$ cat src/rtl/aww_dcache_if.sv
// +-----------------------------------------------------------------------------+
// | Module   : aww_dcache_if                                                     |
// | Purpose  : MEM-stage request bus and memory-controller bus of the D-cache    |
// | Revision : 1.0                                                              |
// +-----------------------------------------------------------------------------+
`default_nettype none

interface aww_dcache_if;
  logic        dmemREN;
  logic        dmemWEN;
  logic [31:0] dmemaddr;
  logic [31:0] dmemstore;
  logic        halt;
  logic        dhit;
  logic [31:0] dmemload;
  logic        flushed;
  logic        dREN;
  logic        dWEN;
  logic [31:0] daddr;
  logic [31:0] dstore;
  logic [31:0] dload;
  logic        dwait;

  // slave: the cache itself; master: pipeline + memory controller environment
  modport slave (
    input  dmemREN, dmemWEN, dmemaddr, dmemstore, halt, dload, dwait,
    output dhit, dmemload, flushed, dREN, dWEN, daddr, dstore
  );

  modport master (
    output dmemREN, dmemWEN, dmemaddr, dmemstore, halt, dload, dwait,
    input  dhit, dmemload, flushed, dREN, dWEN, daddr, dstore
  );
endinterface

`default_nettype wire

$ cat src/rtl/aww_dcache.sv
// +-----------------------------------------------------------------------------+
// | Module   : aww_dcache                                                        |
// | Purpose  : direct-mapped write-back write-allocate data cache, flush on halt |
// | Revision : 1.0                                                              |
// +-----------------------------------------------------------------------------+
`default_nettype none

module aww_dcache #(
  parameter  int SETS  = 16,
  localparam int IDX_W = $clog2(SETS)
) (
  input  wire logic   CLK,
  input  wire logic   nRST,
  aww_dcache_if.slave bus
);
  localparam int               TAG_W    = 32 - IDX_W - 2;
  localparam logic [IDX_W-1:0] LAST_IDX = IDX_W'(SETS - 1);

  typedef enum logic [2:0] {
    IDLE   = 3'd0,
    WB     = 3'd1,
    FETCH  = 3'd2,
    FLUSH  = 3'd3,
    HALTED = 3'd4
  } state_e;

  state_e           state_q, state_d;
  logic [IDX_W-1:0] fidx_q, fidx_d;
  logic [SETS-1:0]  valid_q, dirty_q;
  logic [TAG_W-1:0] tag_q  [SETS];
  logic [31:0]      data_q [SETS];

  logic [IDX_W-1:0] idx;
  logic [TAG_W-1:0] tag;
  logic             req, hit;
  logic             wr_hit, fill, clr_dirty;
  logic [IDX_W-1:0] clr_idx;
  logic             dhit, dren, dwen, flushed;
  logic [31:0]      dmemload, daddr, dstore;
  logic             unused_addr_bits;

  assign idx              = bus.dmemaddr[IDX_W+1:2];
  assign tag              = bus.dmemaddr[31:IDX_W+2];
  assign req              = bus.dmemREN | bus.dmemWEN;
  assign hit              = valid_q[idx] && (tag_q[idx] == tag);
  assign unused_addr_bits = ^bus.dmemaddr[1:0];

  always_comb begin
    state_d   = state_q;
    fidx_d    = fidx_q;
    wr_hit    = 1'b0;
    fill      = 1'b0;
    clr_dirty = 1'b0;
    clr_idx   = idx;
    dhit      = 1'b0;
    dren      = 1'b0;
    dwen      = 1'b0;
    flushed   = 1'b0;
    dmemload  = '0;
    daddr     = '0;
    dstore    = '0;
    case (state_q)
      IDLE: begin
        if (bus.halt) begin
          state_d = FLUSH;
        end else if (req) begin
          if (hit) begin
            dhit = 1'b1;
            // REN+WEN together is serviced as a store
            if (bus.dmemWEN) wr_hit = 1'b1;
            else             dmemload = data_q[idx];
          end else if (dirty_q[idx]) begin
            state_d = WB;
          end else begin
            state_d = FETCH;
          end
        end
      end
      WB: begin
        dwen   = 1'b1;
        daddr  = {tag_q[idx], idx, 2'b00};
        dstore = data_q[idx];
        if (!bus.dwait) begin
          clr_dirty = 1'b1;
          state_d   = FETCH;
        end
      end
      FETCH: begin
        dren  = 1'b1;
        daddr = {bus.dmemaddr[31:2], 2'b00};
        if (!bus.dwait) begin
          fill    = 1'b1;
          state_d = IDLE;
        end
      end
      FLUSH: begin
        clr_idx = fidx_q;
        if (dirty_q[fidx_q]) begin
          dwen   = 1'b1;
          daddr  = {tag_q[fidx_q], fidx_q, 2'b00};
          dstore = data_q[fidx_q];
          if (!bus.dwait) clr_dirty = 1'b1;
        end
        // a clean line advances immediately; a dirty one once its write lands
        if (!dirty_q[fidx_q] || !bus.dwait) begin
          fidx_d = fidx_q + IDX_W'(1);
          if (fidx_q == LAST_IDX) state_d = HALTED;
        end
      end
      HALTED: begin
        flushed = 1'b1;
      end
      default: begin
        state_d = IDLE;
      end
    endcase
  end

  always_ff @(posedge CLK or negedge nRST) begin
    if (!nRST) begin
      state_q <= IDLE;
      fidx_q  <= '0;
      valid_q <= '0;
      dirty_q <= '0;
    end else begin
      state_q <= state_d;
      fidx_q  <= fidx_d;
      if (fill) begin
        valid_q[idx] <= 1'b1;
        dirty_q[idx] <= 1'b0;
      end
      if (wr_hit)    dirty_q[idx]     <= 1'b1;
      if (clr_dirty) dirty_q[clr_idx] <= 1'b0;
    end
  end

  always_ff @(posedge CLK) begin
    if (fill) begin
      data_q[idx] <= bus.dload;
      tag_q[idx]  <= tag;
    end else if (wr_hit) begin
      data_q[idx] <= bus.dmemstore;
    end
  end

  assign bus.dhit     = dhit;
  assign bus.dmemload = dmemload;
  assign bus.flushed  = flushed;
  assign bus.dREN     = dren;
  assign bus.dWEN     = dwen;
  assign bus.daddr    = daddr;
  assign bus.dstore   = dstore;

endmodule

`default_nettype wire

$ cat src/flat_wrapper.sv
// flat-port wrapper written by rule: the top's interface ports become plain ports
module aww_dcache_flat 
#(
  parameter  int SETS  = 16,
  localparam int IDX_W = $clog2(SETS)
)
  (CLK, nRST, bus_dmemREN, bus_dmemWEN, bus_dmemaddr, bus_dmemstore, bus_halt, bus_dload, bus_dwait, bus_dhit, bus_dmemload, bus_flushed, bus_dREN, bus_dWEN, bus_daddr, bus_dstore);
  aww_dcache_if bus_i ();
  input  wire logic CLK;
  input  wire logic nRST;
  input wire logic [$bits(bus_i.dmemREN)-1:0] bus_dmemREN;
  input wire logic [$bits(bus_i.dmemWEN)-1:0] bus_dmemWEN;
  input wire logic [$bits(bus_i.dmemaddr)-1:0] bus_dmemaddr;
  input wire logic [$bits(bus_i.dmemstore)-1:0] bus_dmemstore;
  input wire logic [$bits(bus_i.halt)-1:0] bus_halt;
  input wire logic [$bits(bus_i.dload)-1:0] bus_dload;
  input wire logic [$bits(bus_i.dwait)-1:0] bus_dwait;
  output wire logic [$bits(bus_i.dhit)-1:0] bus_dhit;
  output wire logic [$bits(bus_i.dmemload)-1:0] bus_dmemload;
  output wire logic [$bits(bus_i.flushed)-1:0] bus_flushed;
  output wire logic [$bits(bus_i.dREN)-1:0] bus_dREN;
  output wire logic [$bits(bus_i.dWEN)-1:0] bus_dWEN;
  output wire logic [$bits(bus_i.daddr)-1:0] bus_daddr;
  output wire logic [$bits(bus_i.dstore)-1:0] bus_dstore;
  assign bus_i.dmemREN = bus_dmemREN;
  assign bus_i.dmemWEN = bus_dmemWEN;
  assign bus_i.dmemaddr = bus_dmemaddr;
  assign bus_i.dmemstore = bus_dmemstore;
  assign bus_i.halt = bus_halt;
  assign bus_i.dload = bus_dload;
  assign bus_i.dwait = bus_dwait;
  assign bus_dhit = bus_i.dhit;
  assign bus_dmemload = bus_i.dmemload;
  assign bus_flushed = bus_i.flushed;
  assign bus_dREN = bus_i.dREN;
  assign bus_dWEN = bus_i.dWEN;
  assign bus_daddr = bus_i.daddr;
  assign bus_dstore = bus_i.dstore;
  aww_dcache #(.SETS(SETS)) u_core (.CLK(CLK), .nRST(nRST), .bus(bus_i));
endmodule
$ cat config.mk
export PLATFORM = ihp-sg13g2
export DESIGN_NAME = aww_dcache_flat
export DESIGN_NICKNAME = d
export VERILOG_FILES = /design/src/rtl/aww_dcache_if.sv /design/src/rtl/aww_dcache.sv /design/src/flat_wrapper.sv
export SDC_FILE = /design/constraint.sdc
export NUM_CORES = 2
export LEC_CHECK = 0
export BUFFER_PORTS_ARGS = -buffer_cell sg13g2_buf_4
export CAP_MARGIN = 40
export CORE_UTILIZATION = 60
export CTS_CLUSTER_DIAMETER = 80
export DETAILED_ROUTE_END_ITERATION = 8
export GPL_TIMING_DRIVEN = 0
export PLACE_DENSITY = 0.81
export SLEW_MARGIN = 40
export SYNTH_ARGS = -nofsm -noshare
export SYNTH_HDL_FRONTEND = slang
export SYNTH_SLANG_ARGS = --single-unit
$ cat constraint.sdc
create_clock -name CLK -period 2.1 [get_ports CLK]
set_input_delay 0.105 -clock CLK [delete_from_list [all_inputs] [get_ports CLK]]
set_output_delay 0.105 -clock CLK [all_outputs]
set_load 0.02 [all_outputs]
==> reports/metrics.csv <==
stage,metric,value,unit
outcome,status,finished with violations,
outcome,failed_checks,"max-fanout violations, negative setup slack",
clock_network,cts_sinks,967,
job,drv_cap,0,
placed_design,gp_congestion,0.588,
finish,nets,7197,
power,p_clk_share,41.3,%
grt,use_metal3,33.3,%
sta,setup_viol,980,
power,leakagePower,3820,nW
finish,drive_above_1_share,16.6,%
critical_path,critical_path.cell_chain,"buf_8, buf_16, buf_16, buf_16, buf_8, buf_16, buf_8, buf_8, buf_8, buf_8, nor2_1, nand2_1, buf_2, nor2_1, buf_2, buf_2, buf_1, buf_2, buf_1, mux2_1",
sta,maxSlewViolCount,0,
clock_network,path_clk_slew,30,ps
power,ir_drop,9750,uV
critical_path,rr_worst_depth,17,
floorplanning,io_pins,202,
power,switchingPower,7.92,mW
critical_path,arrival,3370,ps
critical_path,cpMostUsedCell,buf_8,
power,p_sw_share,17.1,%
worst_hold_path,min_path_type,in -> reg,
drt,num_vias,61800,
sta,hold_viol_final,0,
critical_path,startpoint,bus_dmemaddr[5],
synth,syn_area,107000,um2
floorplanning,core-area,177000,um2
synth,synth_area_leader_cell,dfrbpq_1,
floorplanning,die-width,457,um
floorplanning,rows,111,
synth,ys_warn_count,1,
grt,grt_use_metal2,51.2,%
placed_design,placed_area,120000,um2
clock_network,root_buffer,buf_16,
synth,synthCells,5060,
synth,yosysTopAreaCellShare,44.4,%
critical_path,r2r_start,u_core.tag_q[1][13],
drt,wire_per_inst,61.0,um
drt,first_pass_iters,7,
grt,grt_pass1_wl,525000,um
grt,overflow,0,
synth,synth_cell_types,37,
critical_path,r2r_setup_slack,-890,ps
placed_design,io_buffers,164,
placed_design,hpwlAfterDp,289000,um
drt,route.antenna.remaining_nets,0,
power,p_comb_share,4.8,%
finish,area_growth,30.9,%
clock_network,clk_latency,440,ps
grt,grt_pass1_vias,52400,
critical_path,worstSetupPathType,in -> reg,
drt,via_per_inst,8.70,
sta,grt_setup_unrepaired,yes,
critical_path,cp-start-kind,input port,
sta,setup_ws,-972,ps
synth,ys_ff_latch,967,
critical_path,slowest_stage,buf_1,
finish,fillers,5478,
synth,yosysSeqAreaShare,44.4,%
grt,grt_usage,23.4,%
critical_path,required,2390,ps
clock_network,cts_buffers,172,
power,seq_power_share,53.9,%
sta,setup-tns-final,-582640,ps
sta,fmax,325,MHz
synth,synth.top_cells.by_area,"dfrbpq_1 (44%), mux4_1 (20%), o21ai_1 (10%)",
sta,worst_slew_pin_slew,680,ps
critical_path,reg2reg_to,u_core.data_q[15][10],
sta,relSlewSlack,72.9,%
synth,avgSynthCellArea,21.1,um2
clock_network,htreeDepth,5,
critical_path,path_max_fanout,8,
drt,wirelength,433000,um
grt,antenna_found_initial,0,
power,p_int,38.3,mW
sta,fin_crit,3070,ps
sta,min_period_over_period,146,%
floorplanning,die_area,209000,um2
critical_path,slowest_delay,470,ps
floorplanning,die_h,457,um
synth,ys.flop_type,dfrbpq_1,
drt,drc,0,
grt,grt_max_degree,17,
power,p_per_area,331,nW/um2
finish,stdcell_area,140000,um2
drt,first_iter_violations,11000,
critical_path,endpoint,u_core.tag_q[0][24],
grt,metal4_usage,10.3,%
floorplanning,initial_utilization,60.4,%
sta,skew,31.3,ps
floorplanning,taps,0,
clock_network,cts_tree,done,
grt,busiest_layer,Metal2,
critical_path,end_kind,register,
sta,drv_fanout,1,
clock_network,cts_buffer_depth,4,
==> logic make-up after synthesis <==
kind of cell	Yosys count	share of synthesized area, %
AND/OR/NAND/NOR	1058	8.80
buffers and inverters	727	8.40
AO/OA/AOI/OAI	1321	11.5
multiplexers	953	26.5
XOR/XNOR	32	0.435
flip-flops	967	44.4
other	2	0.0136
==> per-stage QoR <==
step / power [mW] / hold WS (ps) / instances / setup WS [ps] / utilization, %
final: 46.3 / 70.7 / 7108 / -972 / 79.0
after global routing: 46.6 / -0.722 / 7107 / -953 / 79.0
after CTS: 45.3 / 1.16 / 7018 / -641 / 76.7
after detailed placement: 26.9 / 276 / 6686 / -3060 / 67.7
after global placement: 26.8 / 273 / 6152 / -878 / 65.5
after floorplan: 26.3 / 202 / 5988 / 181 / -
==> critical path, delay by kind of cell <==
family | cells | cell delay, ps
buffers and inverters | 16 | 2420
muxes | 1 | 270
and+or+nand+nor | 3 | 540
==> placed cells by master, fill, tap and decap left out, drive strengths merged, types with 63 or more instances in the layout <==
cell type  count
a22oi        118
and2         490
buf         1737
dfrbpq       967
inv           63
mux2         402
mux4         551
nand2        249
nor2          67
nor2b         88
o21ai       1173
tiehi        928
==> per-layer routing <==
layer / share of wire [%] / routed length [um] / vias to the layer above
Metal5: 2.7 / 11800 / -
Metal3: 37 / 161000 / 8755
Metal2: 36 / 158000 / 28800
Metal1: - / - / 23100
Metal4: 24 / 102000 / 1169
==> timing repair <==
action                                  in CTS  in global routing
endpoints found under the setup margin    1033               1013
hold endpoints to repair                    89                 13
setup buffers                              112                108
gates resized for setup                    877                368
hold buffers                                40                  6
pin swaps                                  230                203
==> power by group through the flow <==
stage	logic (mW)	registers, mW	clock network [mW]
final	2.20	24.9	19.1
after floorplan	1.19	25.2	0
after CTS	1.98	25.0	18.4
after global routing	2.22	24.9	19.4
after detailed placement	1.78	25.2	0
after global placement	1.63	25.2	0
==> synthesized netlist by cell type, drive strengths merged, types with 6 or more instances <==
cell type and count:
and2 490, a22oi 118, and4 34, a21oi 23
nor2b 88, nor3 22, mux2 402, nand2 249
buf 670, dfrbpq 967, xnor2 28, nand3 27
inv 57, nor4 10, nand2b 24, nand4 34
mux4 551, or2 6, o21ai 1173, nor2 67
==> layout make-up <==
| type | instances | area [um2] | area share [%] |
|---|---|---|---|
| flip-flops and latches | 967 | 47400 | 34.0 |
| plain buffers | 649 | 10400 | 7.44 |
| clock inverters | 6 | 36.3 | 0.0260 |
| tie cells | 930 | 6750 | 4.83 |
| inverters | 57 | 327 | 0.234 |
| diodes | 1 | 5.44 | 0.00390 |
| repair buffers | 954 | 16200 | 11.6 |
| multi-input cells | 3364 | 50500 | 36.1 |
| clock buffers | 180 | 8100 | 5.80 |
==> registers in the layout, indices dropped and copies added, names as in the netlist <==
register,flops
u_core.dirty_q,16
u_core.state_q,3
u_core.fidx_q,4
u_core.data_q,512
u_core.valid_q,16
u_core.tag_q,416
==> worst min-delay path by stage <==
stage          cells after the start  slack (ps)               start                    to
6_report                           4          70       bus_dload[18]  u_core.data_q[1][18]
5_1_grt                            4        -0.7        bus_dload[7]   u_core.data_q[3][7]
4_1_cts                            3           1    bus_dmemaddr[28]  u_core.tag_q[12][22]
3_5_place_dp                       1         280  u_core.valid_q[10]    u_core.valid_q[10]
3_3_place_gp                       1         270  u_core.valid_q[14]    u_core.valid_q[14]
2_1_floorplan                      0         200                nRST     u_core.dirty_q[0]
(Power assumes the default switching activity.)
